File: src/rtl/dma_word_initiator.sv
// dma_word_initiator: turns one read/write command into
// 32-bit word transactions on the DMA responder ports.
module dma_word_initiator #(
  parameter int LEN_W = 16,
  parameter int DEPTH = 4
) (
  input  logic             CLK,
  input  logic             RST,
  input  logic             cmd_valid,
  output logic             cmd_ready,
  input  logic             cmd_write,
  input  logic [31:0]      cmd_handle,
  input  logic [31:0]      cmd_addr,
  input  logic [LEN_W-1:0] cmd_words,
  output logic             en_readrequest,
  input  logic             rdy_readrequest,
  output logic [31:0]      readrequest_addr,
  output logic [31:0]      readrequest_handle,
  output logic             en_readresponse,
  input  logic             rdy_readresponse,
  input  logic [31:0]      readresponse_data,
  output logic             en_write32,
  output logic [31:0]      write32_addr,
  output logic [31:0]      write32_handle,
  output logic [31:0]      write32_data,
  output logic [3:0]       write32_byteenable,
  output logic             rd_data_valid,
  input  logic             rd_data_ready,
  output logic [31:0]      rd_data,
  input  logic             wr_data_valid,
  output logic             wr_data_ready,
  input  logic [31:0]      wr_data,
  output logic             busy,
  output logic             done
);

  localparam int AW = $clog2(DEPTH);
  localparam int CW = LEN_W + 1;
  localparam logic [CW:0] DEPTH_C = (CW+1)'(DEPTH);

  typedef enum logic [1:0] {
    S_IDLE,
    S_READ,
    S_WRITE,
    S_DONE
  } state_t;

  state_t        state;
  logic [31:0]   cur_handle;
  logic [31:0]   cur_addr;
  logic [CW-1:0] remaining;
  logic [CW-1:0] issued;
  logic [CW-1:0] received;
  logic [CW-1:0] delivered;

  logic [31:0]   mem [DEPTH];
  logic [AW-1:0] wptr;
  logic [AW-1:0] rptr;
  logic [AW:0]   fcount;

  logic [CW-1:0] outstanding;
  logic [CW:0]   credit;
  logic          in_idle;
  logic          in_read;
  logic          in_write;
  logic          push;
  logic          pop;

  assign in_idle  = (state == S_IDLE);
  assign in_read  = (state == S_READ);
  assign in_write = (state == S_WRITE);

  // Reads in flight plus buffered words never exceed the FIFO size.
  assign outstanding = issued - received;
  assign credit = {1'b0, outstanding}
                + {{(CW-AW){1'b0}}, fcount};

  assign en_readrequest = in_read && rdy_readrequest
                       && (issued < remaining)
                       && (credit < DEPTH_C);
  assign en_readresponse = in_read && rdy_readresponse
                        && (outstanding != '0);

  assign push = en_readresponse;
  assign pop  = rd_data_valid && rd_data_ready;

  assign readrequest_addr   = cur_addr;
  assign readrequest_handle = cur_handle;

  assign rd_data_valid = (fcount != '0);
  assign rd_data = rd_data_valid ? mem[rptr] : '0;

  assign wr_data_ready      = in_write;
  assign en_write32         = in_write && wr_data_valid;
  assign write32_addr       = cur_addr;
  assign write32_handle     = cur_handle;
  assign write32_data       = in_write ? wr_data : '0;
  assign write32_byteenable = 4'hf;

  assign cmd_ready = in_idle && RST;
  assign busy      = !in_idle;
  assign done      = (state == S_DONE);

  // Command sequencing, address walk and word counters.
  always_ff @(posedge CLK or negedge RST) begin
    if (!RST) begin
      state      <= S_IDLE;
      cur_handle <= '0;
      cur_addr   <= '0;
      remaining  <= '0;
      issued     <= '0;
      received   <= '0;
      delivered  <= '0;
    end else begin
      unique case (state)
        S_IDLE: begin
          if (cmd_valid) begin
            cur_handle <= cmd_handle;
            cur_addr   <= cmd_addr;
            remaining  <= {1'b0, cmd_words};
            issued     <= '0;
            received   <= '0;
            delivered  <= '0;
            if (cmd_words == '0)
              state <= S_DONE;
            else if (cmd_write)
              state <= S_WRITE;
            else
              state <= S_READ;
          end
        end
        S_READ: begin
          if (en_readrequest) begin
            issued   <= issued + CW'(1);
            cur_addr <= cur_addr + 32'd4;
          end
          if (push)
            received <= received + CW'(1);
          if (pop) begin
            delivered <= delivered + CW'(1);
            if (delivered + CW'(1) == remaining)
              state <= S_DONE;
          end
        end
        S_WRITE: begin
          if (en_write32) begin
            issued   <= issued + CW'(1);
            cur_addr <= cur_addr + 32'd4;
            if (issued + CW'(1) == remaining)
              state <= S_DONE;
          end
        end
        S_DONE: state <= S_IDLE;
        default: state <= S_IDLE;
      endcase
    end
  end

  // Read FIFO pointers and occupancy.
  always_ff @(posedge CLK or negedge RST) begin
    if (!RST) begin
      wptr   <= '0;
      rptr   <= '0;
      fcount <= '0;
    end else begin
      if (push)
        wptr <= wptr + AW'(1);
      if (pop)
        rptr <= rptr + AW'(1);
      unique case ({push, pop})
        2'b10:   fcount <= fcount + (AW+1)'(1);
        2'b01:   fcount <= fcount - (AW+1)'(1);
        default: fcount <= fcount;
      endcase
    end
  end

  // Read FIFO storage; contents are don't-care until pushed.
  always_ff @(posedge CLK) begin
    if (push)
      mem[wptr] <= readresponse_data;
  end

endmodule

File: config.mk
export PLATFORM = ihp-sg13g2
export DESIGN_NAME = dma_word_initiator
export DESIGN_NICKNAME = d
export VERILOG_FILES = /design/src/rtl/dma_word_initiator.sv
export SDC_FILE = /design/constraint.sdc
export NUM_CORES = 1
export LEC_CHECK = 0
export BUFFER_PORTS_ARGS = -buffer_cell sg13g2_buf_2
export CORE_ASPECT_RATIO = 0.7
export CORE_MARGIN = 24
export CORE_UTILIZATION = 25
export DETAILED_ROUTE_END_ITERATION = 7
export SLEW_MARGIN = 20
export SYNTH_ARGS = -nofsm -noshare
export SYNTH_HDL_FRONTEND = slang
export SYNTH_SLANG_ARGS = --single-unit
File: constraint.sdc
create_clock -name CLK -period 2.9 [get_ports CLK]
set_input_delay 0.435 -clock CLK [delete_from_list [all_inputs] [get_ports CLK]]
set_output_delay 0.435 -clock CLK [all_outputs]
set_load 0.005 [all_outputs]
File: ihp-sg13g2_excerpts/config.mk
# Some lines of ihp-sg13g2/config.mk
# A value set with ?= is a default, which the design's own settings replace.
export DONT_USE_CELLS += \
sg13g2_lgcp_1 \
sg13g2_sighold \
sg13g2_slgcp_1 \
sg13g2_dfrbp_2
export MIN_ROUTING_LAYER    ?= Metal2
export MAX_ROUTING_LAYER    ?= Metal5
File: ihp-sg13g2_excerpts/tech.lef
# Some lines of ihp-sg13g2/lef/sg13g2_tech.lef
LAYER Metal2
  TYPE ROUTING ;
  DIRECTION VERTICAL ;
  PITCH 0.48 ;
  WIDTH 0.20 ;
END Metal2
LAYER Metal3
  TYPE ROUTING ;
  DIRECTION HORIZONTAL ;
  PITCH 0.42 ;
  WIDTH 0.20 ;
END Metal3
LAYER Metal4
  TYPE ROUTING ;
  DIRECTION VERTICAL ;
  PITCH 0.48 ;
  WIDTH 0.20 ;
END Metal4
LAYER Metal5
  TYPE ROUTING ;
  DIRECTION HORIZONTAL ;
  PITCH 0.42 ;
  WIDTH 0.20 ;
END Metal5
# Some lines of ihp-sg13g2/lef/sg13g2_stdcell.lef
SITE CoreSite
  CLASS CORE ;
  SIZE 0.48 BY 3.78 ;
END CoreSite
File: ihp-sg13g2_excerpts/setRC.tcl
# Some lines of ihp-sg13g2/setRC.tcl
# Resistance in kohm and capacitance in pF, per um of wire. Final timing uses extracted values instead.
set_layer_rc -layer Metal2 -resistance 2.53519E-03 -capacitance 1.69121E-04
set_layer_rc -layer Metal3 -resistance 1.54329E-03 -capacitance 1.82832E-04
set_layer_rc -layer Metal4 -resistance 6.31424E-04 -capacitance 1.66454E-04
set_layer_rc -layer Metal5 -resistance 6.84051E-04 -capacitance 8.57431E-05
set_wire_rc -signal -resistance 2.07259E-03 -capacitance 1.73072E-04
set_wire_rc -clock -resistance 2.48603E-03 -capacitance 1.44812E-04
File: ihp-sg13g2_excerpts/cells.lib
/* An excerpt, not the whole library; the values are those that the flow read. It holds, for a
   selection of cell families, the type with the most instances after synthesis (run 1). It also
   covers part of the worst setup path after synthesis (run 1). Some of that path's arcs have their
   delay table, in full. The other tables are samples, cut to their first index points. Everything
   else is left out. */
/* ihp-sg13g2/lib/sg13g2_stdcell_typ_1p20V_25C.lib */
library (sg13g2_stdcell_typ_1p20V_25C) {
  delay_model : table_lookup;
  capacitive_load_unit (1,pf);
  leakage_power_unit : "1pW";
  time_unit : "1ns";
  voltage_unit : "1V";
  input_threshold_pct_fall : 50;
  input_threshold_pct_rise : 50;
  nom_temperature : 25;
  nom_voltage : 1.2;
  output_threshold_pct_fall : 50;
  output_threshold_pct_rise : 50;
  slew_lower_threshold_pct_fall : 20;
  slew_lower_threshold_pct_rise : 20;
  slew_upper_threshold_pct_fall : 80;
  slew_upper_threshold_pct_rise : 80;
  operating_conditions (sg13g2_stdcell_typ_1p20V_25C) {
    process : 1;
    temperature : 25;
    voltage : 1.2;
  }
  lu_table_template (TIMING_DELAY_7x7ds1) {
    variable_1 : input_net_transition;
    variable_2 : total_output_net_capacitance;
  }
  power_lut_template (passive_POWER_7x1ds1) {
    variable_1 : input_transition_time;
  }
  cell (sg13g2_buf_1) {
    area : 7.2576;
    cell_leakage_power : 110.317;
    pin (X) {
      direction : "output";
      function : "A";
    }
    pin (A) {
      direction : "input";
      capacitance : 0.00226339;
      rise_capacitance : 0.00229273;
      fall_capacitance : 0.00223405;
    }
  }
  cell (sg13g2_buf_2) {
    area : 9.072;
    pin (X) {
      direction : "output";
      function : "A";
      timing () {
        related_pin : "A";
        timing_sense : positive_unate;
        timing_type : combinational;
        cell_rise (TIMING_DELAY_7x7ds1) {
          index_1 ("0.0186, 0.0966, 0.174, 0.3294, 0.6408, 1.263, 2.5074");
          index_2 ("0.001, 0.0468, 0.078, 0.1296, 0.216, 0.36, 0.6");
          values ( \
            "0.0560683, 0.126202, 0.169967, 0.241918, 0.362315, 0.562233, 0.895548", \
            "0.0935084, 0.164723, 0.20844, 0.280341, 0.400506, 0.601202, 0.934418", \
            "0.117733, 0.190429, 0.234213, 0.306203, 0.42641, 0.626761, 0.960431", \
            "0.152792, 0.229717, 0.272788, 0.344359, 0.46425, 0.664215, 0.997503", \
            "0.200937, 0.287749, 0.330368, 0.401223, 0.520785, 0.719891, 1.05289", \
            "0.26609, 0.368462, 0.411913, 0.48229, 0.601108, 0.800279, 1.13212", \
            "0.354724, 0.48041, 0.528316, 0.600564, 0.719995, 0.917843, 1.24889" \
          );
        }
      }
    }
    pin (A) {
      direction : "input";
      capacitance : 0.00261926;
      rise_capacitance : 0.002663;
      fall_capacitance : 0.00257552;
    }
  }
  cell (sg13g2_dfrbpq_1) {
    area : 48.9888;
    cell_leakage_power : 510.516;
    pin (Q) {
      direction : "output";
      function : "IQ";
    }
    pin (CLK) {
      direction : "input";
      capacitance : 0.00276968;
      rise_capacitance : 0.00296935;
      fall_capacitance : 0.00253673;
      internal_power () {
        rise_power (passive_POWER_7x1ds1) {
          index_1 ("0.0186, 0.0966");
          values ( \
            "0.0110468, 0.0106605" \
          );
        }
      }
    }
    pin (D) {
      direction : "input";
      capacitance : 0.00141962;
      rise_capacitance : 0.00140953;
      fall_capacitance : 0.00142972;
    }
    pin (RESET_B) {
      direction : "input";
      capacitance : 0.00508666;
      rise_capacitance : 0.00509659;
      fall_capacitance : 0.00507838;
    }
    ff (IQ,IQN) {
      clear : "RESET_B'";
      clocked_on : "CLK";
      next_state : "D";
    }
  }
  cell (sg13g2_mux2_1) {
    area : 18.144;
    cell_leakage_power : 246.339;
    pin (X) {
      direction : "output";
      function : "(!S*A0)+(S*A1)";
    }
    pin (A0) {
      direction : "input";
      capacitance : 0.00278055;
      rise_capacitance : 0.00282301;
      fall_capacitance : 0.00273808;
    }
    pin (A1) {
      direction : "input";
      capacitance : 0.00288461;
      rise_capacitance : 0.0029269;
      fall_capacitance : 0.00284232;
    }
    pin (S) {
      direction : "input";
      capacitance : 0.00505031;
      rise_capacitance : 0.00509659;
      fall_capacitance : 0.00500403;
    }
  }
  cell (sg13g2_o21ai_1) {
    area : 9.072;
    cell_leakage_power : 126.64;
    pin (Y) {
      direction : "output";
      function : "!((A1+A2)*B1)";
      timing () {
        related_pin : "A1";
        timing_sense : negative_unate;
        timing_type : combinational;
        cell_rise (TIMING_DELAY_7x7ds1) {
          index_1 ("0.0186, 0.0966, 0.174, 0.3294, 0.6408, 1.263, 2.5074");
          index_2 ("0.001, 0.0234, 0.039, 0.0648, 0.108, 0.18, 0.3");
          values ( \
            "0.0668415, 0.223627, 0.330984, 0.508018, 0.804765, 1.29807, 2.12143", \
            "0.0953483, 0.256032, 0.363672, 0.540956, 0.837477, 1.33134, 2.15476", \
            "0.113884, 0.283765, 0.391799, 0.569293, 0.86581, 1.36012, 2.18272", \
            "0.14018, 0.334521, 0.447091, 0.626565, 0.923634, 1.41808, 2.24234", \
            "0.177062, 0.419033, 0.545726, 0.737104, 1.04045, 1.5361, 2.35958", \
            "0.230108, 0.545586, 0.69841, 0.92049, 1.25197, 1.76604, 2.59242", \
            "0.311662, 0.729801, 0.929623, 1.20332, 1.59581, 2.17108, 3.04503" \
          );
        }
      }
    }
    pin (A1) {
      direction : "input";
      capacitance : 0.00337155;
      rise_capacitance : 0.00346418;
      fall_capacitance : 0.00327892;
    }
    pin (A2) {
      direction : "input";
      capacitance : 0.0033406;
      rise_capacitance : 0.00352754;
      fall_capacitance : 0.00315366;
    }
    pin (B1) {
      direction : "input";
      capacitance : 0.00320963;
      rise_capacitance : 0.00329962;
      fall_capacitance : 0.00311964;
    }
  }
}
Word-level counts from Yosys, hierarchy flattened
Memory sizes are Yosys's and may differ from the RTL's.
Cells that the tools add are included.
W data, S select, Z words.
{"block": "word_totals", "reg_bits": 140, "ram_bits": 128, "input_bits": 152, "out_inout_bits": 204, "wordCells": 83, "mem_count": 1}
{"block": "classes", "n_addsub": 10, "order_cmp": 2, "n_eq_ne": 14, "mux": 25, "reduce_logical": 21}
{"memory": "mem", "depth": 4, "word_bits": 32, "read_ports": 1, "rd_ports_with_merged_regs": 0, "write_ports": 1, "line": "56", "rtl": "logic [31:0] mem [DEPTH];"}
{"cell": "$mux W32", "n": 5}
{"cell": "$pmux W32 S3", "n": 1}
{"cell": "$mux W17", "n": 5}
{"cell": "$pmux W17 S2", "n": 2}
{"cell": "$add A17 B1 Y17 const B", "n": 3}
{"cell": "$pmux W17 S3", "n": 1}
{"cell": "$eq A17 B16 Y1", "n": 2}
{"cell": "$add A32 B3 Y32 const B", "n": 1}
{"cell": "$add A17 B3 Y18", "n": 1}
{"cell": "$lt A18 B3 Y1 const B", "n": 1}
{"cell": "$lt A17 B16 Y1", "n": 1}
{"cell": "$reduce_bool A17 Y1", "n": 1}
{"cell": "$sub A17 B17 Y17", "n": 1}
{"cell": "$logic_not A16 Y1", "n": 1}
{"cell": "$mux W2", "n": 7}
{"cell": "$logic_and A1 B1 Y1", "n": 8}
{"cell": "$ne A2 B1 Y1 const B", "n": 4}
{"cell": "$pmux W2 S4", "n": 1}
{"cell": "$eq A2 B2 Y1 const B", "n": 3}
{"cell": "$ne A2 B2 Y1 const B", "n": 3}
{"cell": "$pmux W3 S2", "n": 1}
{"cell": "$reduce_and A3 Y1", "n": 2}
{"cell": "$reduce_bool A3 Y1", "n": 2}
{"cell": "$reduce_and A5 Y1", "n": 1}
{"cell": "other kinds (10)", "n": 14}

Depth between registers and ports, before layout
Gate-level depths: netlist (run 1).
{"block": "logic_depth", "depth_word": 6, "mapped_depth": 17, "mapped_depth_nobuf": 10}

Worst setup path before layout (run 1)
Ideal clock, no wire load.
{"block": "synth_timing", "kind": "reg-to-output", "startpoint": "register issued[2]", "endpoint": "output port en_readresponse", "arrival_ps": 1758, "t_required_ps": 2465, "setup_slack_ps": 707, "stages_incl_launch_ff": 16, "path_buffers": 6, "path_cell_list": "dfrbpq_1 -> buf_16 -> nand2b_2 -> o21ai_1 -> buf_2 -> a221oi_1 -> or3_1 -> buf_4 -> a221oi_1 -> xnor2_1 -> nand4_1 -> o21ai_1 -> buf_4 -> buf_16 -> buf_4 -> inv_1"}
{"block": "synth_via", "elab_chain_cells": 3}
{"element": "start: declaration", "line": "52", "rtl": "logic [CW-1:0] issued;"}
{"element": "start signal: assignment", "line": "134", "rtl": "issued <= issued + CW'(1);"}
{"element": "start signal: assignment", "line": "147", "rtl": "issued <= issued + CW'(1);"}
{"element": "$sub A17 B17 Y17", "line": "74", "rtl": "assign outstanding = issued - received;"}
{"element": "$reduce_bool A17 Y1", "line": "82", "rtl": "&& (outstanding != '0);"}
{"element": "$logic_and A1 B1 Y1", "line": "82"}
{"element": "end: declaration", "line": "19", "rtl": "output logic en_readresponse,"}
Every way passes these cells.

Final worst setup path (run 1)
{"block": "layout_timing", "startpoint": "register received[4]", "endpoint": "output port en_readrequest"}
{"block": "layout_via", "elab_chain_cells": 4}
{"element": "start: declaration", "line": "53", "rtl": "logic [CW-1:0] received;"}
{"element": "start signal: assignment", "line": "138", "rtl": "received <= received + CW'(1);"}
{"element": "$sub A17 B17 Y17", "line": "74"}
{"element": "$add A17 B3 Y18", "line": "76", "rtl": "+ {{(CW-AW){1'b0}}, fcount};"}
{"element": "$lt A18 B3 Y1", "line": "80", "rtl": "&& (credit < DEPTH_C);"}
{"element": "$logic_and A1 B1 Y1", "line": "80"}
{"element": "end: declaration", "line": "15", "rtl": "output logic en_readrequest,"}
Every way passes these cells.

Cells and area after synthesis (run 1), for the excerpt's cell types
{"lib_cell": "dfrbpq_1", "n": 268, "area_um2": 13129.0}
{"lib_cell": "mux2_1", "n": 200, "area_um2": 3628.8}
{"lib_cell": "buf_1", "n": 194, "area_um2": 1408.0}
{"lib_cell": "o21ai_1", "n": 150, "area_um2": 1360.8}
{"lib_cell": "buf_2", "n": 29, "area_um2": 263.1}
{"lib_cell": "other types (34)", "n": 895, "area_um2": 9866.7}
{"lib_cell": "total", "n": 1736, "area_um2": 29656.4}

Cell delays on the worst setup path before layout (run 1)
Ideal clock, no wire load.
{"block": "synth_path_start", "kind": "reg-to-output", "launch_clk_at_ns": 0.0000}
{"lib_cell": "dfrbpq_1", "pins": "CLK->Q", "edge_in_out": "rise->fall", "in_slew_ns": 0.0000, "fanout": 1, "load_pF": 0.0168, "cell_delay_ns": 0.1839, "t_out_ns": 0.1839}
{"lib_cell": "buf_16", "pins": "A->X", "edge_in_out": "fall->fall", "in_slew_ns": 0.0597, "fanout": 10, "load_pF": 0.0301, "cell_delay_ns": 0.0879, "t_out_ns": 0.2718}
{"lib_cell": "nand2b_2", "pins": "A_N->Y", "edge_in_out": "fall->fall", "in_slew_ns": 0.0230, "fanout": 3, "load_pF": 0.0115, "cell_delay_ns": 0.1102, "t_out_ns": 0.3819}
{"lib_cell": "o21ai_1", "pins": "A2->Y", "edge_in_out": "fall->rise", "in_slew_ns": 0.0495, "fanout": 1, "load_pF": 0.0027, "cell_delay_ns": 0.0820, "t_out_ns": 0.4640}
{"lib_cell": "buf_2", "pins": "A->X", "edge_in_out": "rise->rise", "in_slew_ns": 0.0677, "fanout": 4, "load_pF": 0.0123, "cell_delay_ns": 0.0972, "t_out_ns": 0.5611}
{"lib_cell": "a221oi_1", "pins": "A2->Y", "edge_in_out": "rise->fall", "in_slew_ns": 0.0388, "fanout": 1, "load_pF": 0.0025, "cell_delay_ns": 0.0705, "t_out_ns": 0.6317}
{"lib_cell": "or3_1", "pins": "B->X", "edge_in_out": "fall->fall", "in_slew_ns": 0.0659, "fanout": 1, "load_pF": 0.0036, "cell_delay_ns": 0.1537, "t_out_ns": 0.7854}
{"lib_cell": "buf_4", "pins": "A->X", "edge_in_out": "fall->fall", "in_slew_ns": 0.0363, "fanout": 7, "load_pF": 0.0186, "cell_delay_ns": 0.0832, "t_out_ns": 0.8686}
{"lib_cell": "a221oi_1", "pins": "B1->Y", "edge_in_out": "fall->rise", "in_slew_ns": 0.0298, "fanout": 1, "load_pF": 0.0051, "cell_delay_ns": 0.1362, "t_out_ns": 1.0047}
{"lib_cell": "xnor2_1", "pins": "B->Y", "edge_in_out": "rise->rise", "in_slew_ns": 0.1334, "fanout": 2, "load_pF": 0.0058, "cell_delay_ns": 0.1253, "t_out_ns": 1.1300}
{"lib_cell": "nand4_1", "pins": "A->Y", "edge_in_out": "rise->fall", "in_slew_ns": 0.0952, "fanout": 3, "load_pF": 0.0096, "cell_delay_ns": 0.1541, "t_out_ns": 1.2842}
{"lib_cell": "o21ai_1", "pins": "A1->Y", "edge_in_out": "fall->rise", "in_slew_ns": 0.1475, "fanout": 1, "load_pF": 0.0039, "cell_delay_ns": 0.1288, "t_out_ns": 1.4130}
{"lib_cell": "buf_4", "pins": "A->X", "edge_in_out": "rise->rise", "in_slew_ns": 0.0862, "fanout": 3, "load_pF": 0.0233, "cell_delay_ns": 0.1254, "t_out_ns": 1.5384}
{"lib_cell": "buf_16", "pins": "A->X", "edge_in_out": "rise->rise", "in_slew_ns": 0.0427, "fanout": 10, "load_pF": 0.0405, "cell_delay_ns": 0.0755, "t_out_ns": 1.6139}
{"lib_cell": "buf_4", "pins": "A->X", "edge_in_out": "rise->rise", "in_slew_ns": 0.0251, "fanout": 10, "load_pF": 0.0367, "cell_delay_ns": 0.1036, "t_out_ns": 1.7174}
{"lib_cell": "inv_1", "pins": "A->Y", "edge_in_out": "rise->fall", "in_slew_ns": 0.0532, "fanout": 1, "load_pF": 0.0050, "cell_delay_ns": 0.0401, "t_out_ns": 1.7575}
{"block": "synth_capture", "arrival_ns": 1.7575, "t_required_ns": 2.4650, "setup_slack_ns": 0.7075}

==> results.json, run 1 <==
{
  "p_leak_nw": 5330,
  "fin_worst_skew_ps": 8.22,
  "synth_top_area_cell": "dfrbpq_1",
  "yosys_warnings": 1,
  "syn2layout_area_growth_pct": 16.4,
  "metal3WireLength_um": 28800,
  "clock_sinks": 268,
  "via_per_inst": 6.13,
  "seq_power_share_pct": 46.2,
  "synth_cell_types": 39,
  "die_h_um": 336,
  "setup_viol": 0,
  "std_cell_rows": 75,
  "yosysSeqAreaShare_pct": 44.3,
  "power_density_nw_per_um2": 487,
  "period_share_pct": 92.3,
  "worst_pin_slew_ps": 437,
  "synth_top_area_share_pct": 44.3,
  "drc": 0,
  "antenna_found_initial": 0,
  "synthCells": 1736,
  "synth-main-ff-cell": "dfrbpq_1",
  "synth_comb_area_leader": "simple AND/OR/NAND/NOR gates",
  "intPower_mw": 12.4,
  "gr-total-overflow": 0,
  "tap_cells": 0,
  "fin_crit_ps": 2680,
  "rsz0062_at_grt": "false",
  "clk_latency_ps": 270,
  "routedWlPerCell_um": 32.5,
  "timing.rr.start": "issued[4]",
  "pwr-share-clk_pct": 22.0,
  "drtIter0Drc": 710,
  "grt.total_usage_pct": 5.69,
  "synthTopCellsByCount": "dfrbpq_1, mux2_1, buf_1",
  "worst_slew_margin_rel_pct": 82.6,
  "tns_ps": 0,
  "required_ps": 2470,
  "whs_path_depth": 1,
  "grt_max_degree": 9,
  "p_sw_mw": 4.42,
  "finalHoldViolCount": 0,
  "ant_nets": 0,
  "cts_buffers": 43,
  "syn_area_um2": 29700,
  "arrival_ps": 2240,
  "core_um2": 117000,
  "grt_pass1_vias": 13700,
  "vias": 13200,
  "die_x_um": 460,
  "ir_worst_vdd_v": 0.00558,
  "hold_start": "mem[0][3]",
  "drive_above_1_share_pct": 20.1,
  "maxCapViolations": 0,
  "synthMuxAreaShare_pct": 16.3,
  "path_class": "reg2out",
  "cts-root-buf": "buf_16",
  "synth-xor-area-share_pct": 1.96,
  "cts_tree": "built",
  "comb_power_share_pct": 31.8,
  "clk_pin_slew_ps": 20,
  "status": "finished clean",
  "fin_nets": 2299,
  "fill_cells": 7721,
  "n_antenna_cell": 0,
  "drt-total-wl_um": 69900,
  "synthTopCellsByArea": "dfrbpq_1, mux2_1, buf_1",
  "timing.fmax_ghz": 0.373,
  "cp-start-kind": "register",
  "grt_pass1_wl_um": 103000,
  "synth_compound_area_share_pct": 9.75,
  "p_sw_share_pct": 26.3,
  "dp_hpwl_um": 56100,
  "route.metal4.wl_um": 1240,
  "start_util_pct": 25.4,
  "critical_path.max_fanout": 8,
  "wl_metal2_um": 39900,
  "synthSimpleGateAreaFrac_pct": 17.5,
  "whs_ps": 313,
  "slew_violations": 0,
  "ff2ff_path_depth": 14,
  "synthMostInstantiatedCell": "dfrbpq_1",
  "pin_count": 356,
  "regToRegSetupSlack_ps": 240,
  "hold_buffers": 0,
  "end_kind": "output port",
  "rr_endpoint": "readrequest_addr[8]",
  "cts_buffer_depth": 3,
  "drv_fanout": 0,
  "h-tree-depth": 3,
  "holdPathEnd": "mem[0][3]",
  "synth-seq-cells": 268,
  "globalplace.congestion": 0.487,
  "io_buffers": 351,
  "drt_pass1_iterations": 5,
  "hold_class": "reg2reg",
  "die-area_um2": 155000,
  "syn_avg_cell_area_um2": 17.1
}
-- final cells by class --
type | count | area [µm²] | area share (%)
clock inverters | 1 | 10.9 | 0.0315
clock buffers | 49 | 2220 | 6.44
inverters | 54 | 303 | 0.878
tie cells | 132 | 958 | 2.78
flip-flops and latches | 268 | 13100 | 38.0
multi-input cells | 1139 | 13500 | 39.1
repair buffers | 509 | 4390 | 12.7
-- layer usage --
metal	track usage (%)	up-vias	share of wire, %
Metal5	0	-	0
Metal3	8.75	187	41
Metal1	-	6843	-
Metal4	0	0	1.8
Metal2	14.6	6166	57
-- worst max path at each step --
stage / start / end / slack [ps] / cells past startpoint
6_report: received[4] / en_readrequest / 220 / 10
5_1_grt: received[9] / en_readrequest / 30 / 10
4_1_cts: issued[1] / en_readrequest / 4 / 10
3_5_place_dp: issued[1] / received[11] / 140 / 13
3_3_place_gp: issued[1] / received[16] / 290 / 13
2_1_floorplan: issued[2] / en_readresponse / 710 / 15
-- logic make-up (layout without fill, tap and decap cells) --
family	after synthesis	after routing
xor+xnor	40	40
flops	268	268
other cells	1	132
compound gates	289	289
simple gates	578	578
mux	232	232
buf+inv	328	613
-- repair_timing --
| action | 4_1_cts | 5_1_grt |
|---|---|---|
| setup buffers | 0 | 6 |
| resized for setup | 0 | 3 |
| setup endpoints to repair | 0 | 40 |
-- power by group through the flow --
stage / clock [mW] / combinational [mW] / sequential (mW)
6_report: 3.70 / 5.34 / 7.77
5_1_grt: 3.89 / 5.85 / 7.93
4_1_cts: 3.74 / 5.38 / 7.79
3_5_place_dp: 0 / 5.34 / 7.83
3_3_place_gp: 0 / 5.30 / 7.81
2_1_floorplan: 0 / 3.83 / 7.45
-- state kept, by name, indices dropped and copies added (netlist names), 3 cells and up --
register	count
mem	128
readrequest_addr	32
readrequest_handle	32
delivered	17
issued	17
received	17
remaining	16
fcount	3
-- cell usage in the layout (no fill, tap or decap), drive strengths merged, types with 32 or more instances in the layout --
| master | n |
|---|---|
| nor2 | 114 |
| buf | 558 |
| o21ai | 150 |
| a21oi | 56 |
| dfrbpq | 268 |
| a22oi | 48 |
| nand3 | 55 |
| nor2b | 61 |
| nand2b | 33 |
| nand2 | 102 |
| inv | 55 |
| mux4 | 32 |
| nor3 | 38 |
| and2 | 77 |
| tiehi | 132 |
| mux2 | 200 |
-- critical path: stages, from the launching register on --
cell and delay (ps):
dfrbpq_1 290, nor2b_2 90, o21ai_1 180, a221oi_1 130, or3_1 270, a221oi_1 180, xnor2_1 140, nand4_1 210
nor4_1 230, buf_2 160, buf_2 90
-- per-stage QoR --
| stage | power, mW | cells | cell area (µm²) | utilization [%] | worst slack (ps) |
|---|---|---|---|---|---|
| floorplan | 11.3 | 1867 | 30600 | - | 707 |
| global placement | 13.1 | 2096 | 32200 | 27.6 | 292 |
| detailed placement | 13.2 | 2096 | 32200 | 27.6 | 140 |
| CTS | 16.9 | 2146 | 34500 | 29.6 | 3.76 |
| global route | 17.7 | 2152 | 34500 | 29.6 | 27.2 |
| finish | 16.8 | 2152 | 34500 | 29.6 | 222 |
No activity file was read; power rests on OpenSTA's default activity.
==> run 2, diff against run 1 <==
- CTS_CLUSTER_SIZE: unset -> 7
- RECOVER_POWER: unset -> 100
==> results.json, run 2 (same netlist as run 1, synthesis figures left out) <==
{
  "status": "finished clean",
  "die_x_um": 460,
  "largest_register_ffs": 128,
  "timing.fmax_ghz": 0.369,
  "slew_violations": 0,
  "end_kind": "output port",
  "rr_endpoint": "readrequest_addr[8]",
  "cp-start-kind": "register",
  "cts_tree": "built",
  "cp_top_family": "simple AND/OR/NAND/NOR gates",
  "grt_pass1_wl_um": 103000,
  "maxCapViolations": 0,
  "drive_above_1_share_pct": 10.4,
  "globalplace.congestion": 0.487,
  "layout_commonest_cell": "buf_1",
  "grt_pass1_vias": 13700,
  "max_stage_delay_ps": 240,
  "worst_pin_slew_ps": 451,
  "whs_ps": 313,
  "die-area_um2": 155000,
  "worst_path_max_delay_cell": "dfrbpq_1",
  "ant_nets": 0,
  "cts_buffer_depth": 3,
  "clock_sinks": 268,
  "drc": 0,
  "vias": 13300,
  "path_class": "reg2out",
  "placed_area_um2": 32200,
  "worst_slew_margin_rel_pct": 82.0,
  "fin_util_pct": 29.3,
  "fin_nets": 2305,
  "p_leak_nw": 5320,
  "ff2ff_path_depth": 15,
  "start_util_pct": 25.4,
  "fin_worst_skew_ps": 11.2,
  "drt-total-wl_um": 69800,
  "tap_cells": 0,
  "hold_class": "reg2reg",
  "die_h_um": 336,
  "pin_count": 356,
  "path_cells": "nor2b_2, o21ai_1, buf_1, a221oi_1, a221oi_1, buf_1, or2_1, a221oi_1, nand3_1, nor4_1, buf_2, buf_1",
  "fin_cells": 2153,
  "gr-total-overflow": 0,
  "timing.rr.start": "issued[4]",
  "core_um2": 117000,
  "cp_num_buf_inv": 4,
  "cts-root-buf": "buf_16",
  "via_per_inst": 6.16,
  "hold_buffers": 0,
  "drtIter0Drc": 791,
  "fin_crit_ps": 2710,
  "io_buffers": 351,
  "grt_max_degree": 9,
  "required_ps": 2470,
  "h-tree-depth": 3,
  "std_cell_rows": 75,
  "power_mw": 16.6,
  "clk_latency_ps": 280,
  "regToRegSetupSlack_ps": 220,
  "cts_buffers": 48,
  "power_density_nw_per_um2": 485,
  "critical_path.max_fanout": 5,
  "arrival_ps": 2280,
  "holdPathEnd": "mem[0][3]",
  "dp.cells": 2096,
  "top_register": "mem",
  "finish.instance_area_um2": 34200,
  "dp_hpwl_um": 56100,
  "n_antenna_cell": 0,
  "ir_worst_vdd_v": 0.0113,
  "syn2layout_area_growth_pct": 15.2,
  "grt.total_usage_pct": 5.70,
  "period_share_pct": 93.5,
  "clk_pin_slew_ps": 20,
  "antenna_found_initial": 0,
  "hold_start": "mem[0][3]",
  "setup_viol": 0,
  "routedWlPerCell_um": 32.4,
  "drv_fanout": 0,
  "whs_path_depth": 1,
  "drt_pass1_iterations": 5,
  "finalHoldViolCount": 0,
  "final_cell_mix": "buf_1, dfrbpq_1, mux2_1, buf_2, o21ai_1"
}
[run 2: cell types whose count changed in the layout (fill, tap and decap cells not counted), sizes merged]
cell  change
inv       -1
buf       +2
[run 2: worst max path at each step]
stage,startpoint,to,slack [ps],depth (start not counted)
floorplan,issued[2],en_readresponse,710,15
global placement,issued[1],received[16],290,13
detailed placement,issued[1],received[11],140,13
CTS,issued[1],en_readrequest,7,10
global route,received[9],mem[2][3],-10,13
finish,issued[4],en_readrequest,190,12
[run 2: metal layers]
metal | wire length [µm] | GRT usage [%]
Metal5 | 0 | 0
Metal4 | 1410 | 0
Metal3 | 28700 | 8.77
Metal2 | 39700 | 14.6
[run 2: worst reg2reg max path: stages (launching register included)]
cell and delay (ps):
dfrbpq_1 240, nor2b_2 170, o21ai_1 140, buf_1 100
a221oi_1 150, a221oi_1 130, buf_1 120, or2_1 110
a221oi_1 200, nand3_1 190, buf_1 110, nor4_2 330
buf_2 230, buf_2 170, o21ai_1 80, a22oi_1 90
[run 2: final cells by class]
cell class	instances	area (µm²)
sequential	268	13100
fill	7837	82500
tie	132	958
multi-input combinational	1139	13500
timing repair buffer	510	3990
inverter	54	303
clock buffer	50	2270
[run 2: timing repair]
item                       in CTS  in global routing
resized for setup               0                  3
setup endpoints to repair       0                 40
setup buffers                   0                  7
[run 2: where the power goes]
group | total (mW) | internal, mW | switching (mW)
sequential | 7.76 | 7.03 | 0.721
combinational | 5.06 | 2.61 | 2.45
clock | 3.74 | 2.51 | 1.23
total | 16.6 | 12.2 | 4.40
[run 2: through the flow]
step                      setup slack, ps  setup TNS [ps]
after floorplan                       707               0
after global placement                292               0
after detailed placement              140               0
after CTS                            7.18               0
after global routing                -10.5           -37.3
final                                 189               0
==> run 3, diff against run 2 <==
- BUFFER_PORTS_ARGS: -buffer_cell sg13g2_buf_2 -> -buffer_cell sg13g2_buf_4
- CORE_UTILIZATION: 25 -> 60
- PLACE_DENSITY: unset -> 0.87
- clock period: 2.9 -> 3.4 ns (I/O delays scaled with it)
==> results.json, run 3 (same netlist as run 1, synthesis figures left out) <==
{
  "std_cell_rows": 48,
  "power_density_nw_per_um2": 402,
  "setup_viol": 0,
  "fin_cells": 2138,
  "rsz0062_at_grt": "false",
  "fill_cells": 1947,
  "hold_class": "reg2reg",
  "grt_pass1_vias": 13800,
  "arrival_ps": 3340,
  "grt_max_degree": 9,
  "pin_count": 356,
  "top_register": "mem",
  "start_util_pct": 61.6,
  "h-tree-depth": 3,
  "antenna_found_initial": 0,
  "cp-startpoint": "received[7]",
  "slew_violations": 0,
  "vias": 14000,
  "route.metal4.wl_um": 3140,
  "ir_worst_vdd_v": 0.00701,
  "period_share_pct": 93.2,
  "grt.total_usage_pct": 12.4,
  "routedWlPerCell_um": 33.4,
  "dp.cells": 2088,
  "die_x_um": 314,
  "required_ps": 3570,
  "worst_slew_margin_rel_pct": 69.8,
  "final_cell_mix": "dfrbpq_1, mux2_1, dlygate4sd2_1, buf_1, buf_4",
  "clock_sinks": 268,
  "drive_above_1_share_pct": 10.1,
  "cts_tree": "built",
  "core_um2": 48200,
  "clk_pin_slew_ps": 30,
  "drv_fanout": 0,
  "wl_metal2_um": 37000,
  "highest_layer": "Metal5",
  "holdPathEnd": "mem[1][7]",
  "gr-total-overflow": 0,
  "max_stage_delay_ps": 660,
  "critical_path.max_fanout": 8,
  "fin_nets": 2290,
  "fin_crit_ps": 3170,
  "ant_nets": 0,
  "n_antenna_cell": 0,
  "status": "finished clean",
  "drc": 0,
  "hold_start": "mem[1][7]",
  "cts_buffers": 48,
  "clk_latency_ps": 310,
  "maxCapViolations": 0,
  "dp_hpwl_um": 57700,
  "ff2ff_path_depth": 13,
  "whs_path_depth": 1,
  "cts_resized": 0,
  "via_per_inst": 6.53,
  "drt_pass1_iterations": 5,
  "worst_path_max_delay_cell": "nor4_1",
  "io_buffers": 351,
  "end_kind": "register",
  "whs_ps": 314,
  "largest_register_ffs": 128,
  "drt-total-wl_um": 71400,
  "rr_endpoint": "readrequest_addr[31]",
  "syn2layout_area_growth_pct": 21.2,
  "p_leak_nw": 1040,
  "globalplace.congestion": 0.583,
  "worst_pin_slew_ps": 757,
  "fin_worst_skew_ps": 8.81,
  "timing.fmax_ghz": 0.316,
  "die_h_um": 234,
  "path_cells": "buf_1, nand2b_1, a221oi_1, or4_1, a221oi_1, a22oi_1, a21oi_1, nand3_1, nor4_1, buf_2, buf_1, o21ai_1, a22oi_1",
  "layout_commonest_cell": "dfrbpq_1",
  "tap_cells": 0,
  "cts_buffer_depth": 3,
  "path_class": "reg2reg",
  "metal3WireLength_um": 31200,
  "cts-root-buf": "buf_8",
  "finalHoldViolCount": 0,
  "drtIter0Drc": 967,
  "postCtsSetupBuffers": 0,
  "grt_pass1_wl_um": 107000,
  "regToRegSetupSlack_ps": 230,
  "timing.rr.start": "received[7]",
  "die-area_um2": 73400,
  "tns_ps": 0,
  "cp-start-kind": "register",
  "hold_buffers": 0
}
run 3: cell types whose count changed in the layout (fill, tap and decap cells not counted), sizes merged:
cell and change:
buf -194, dlygate4sd2 +178, dlygate4sd1 +1
run 3: layout make-up:
class	instances	area [µm²]	share of cell area (%)
inverters	54	303	0.843
multi-input cells	1139	13500	37.5
clock buffers	50	2070	5.77
flip-flops and latches	268	13100	36.5
repair buffers	495	6000	16.7
tie cells	132	958	2.67
run 3: layer usage:
layer   up-vias  global-route usage [%]
Metal1     6831                       -
Metal2     6559                    30.8
Metal3      562                    19.7
Metal4       10                   0.355
Metal5        -                       0
run 3: power breakdown:
part / switching [mW] / internal, mW
Combinational: 2.18 / 2.70
Sequential: 0.667 / 6.00
Clock: 0.944 / 1.94
run 3: metrics by stage:
step	utilization (%)	power [mW]	setup slack, ps	instance area (µm²)
6_report	74.6	14.4	231	35900
5_1_grt	74.6	15.0	62.9	35900
3_3_place_gp	70.7	11.6	626	34000
4_1_cts	75.0	14.8	333	36100
3_5_place_dp	70.7	11.8	473	34000
2_1_floorplan	-	9.62	1130	30600
run 3: worst max-delay path by stage:
stage	end	slack [ps]
6_report	readrequest_addr[31]	230
5_1_grt	en_readresponse	60
4_1_cts	en_readresponse	330
3_5_place_dp	received[15]	470
3_3_place_gp	mem[0][9]	630
2_1_floorplan	en_readresponse	1130
run 3: critical path: cells and delay by family, from the launching register on:
family          cells  cell delay (ps)
compound gates      6              900
flops               1              200
simple gates        4             1230
buf+inv             3              690
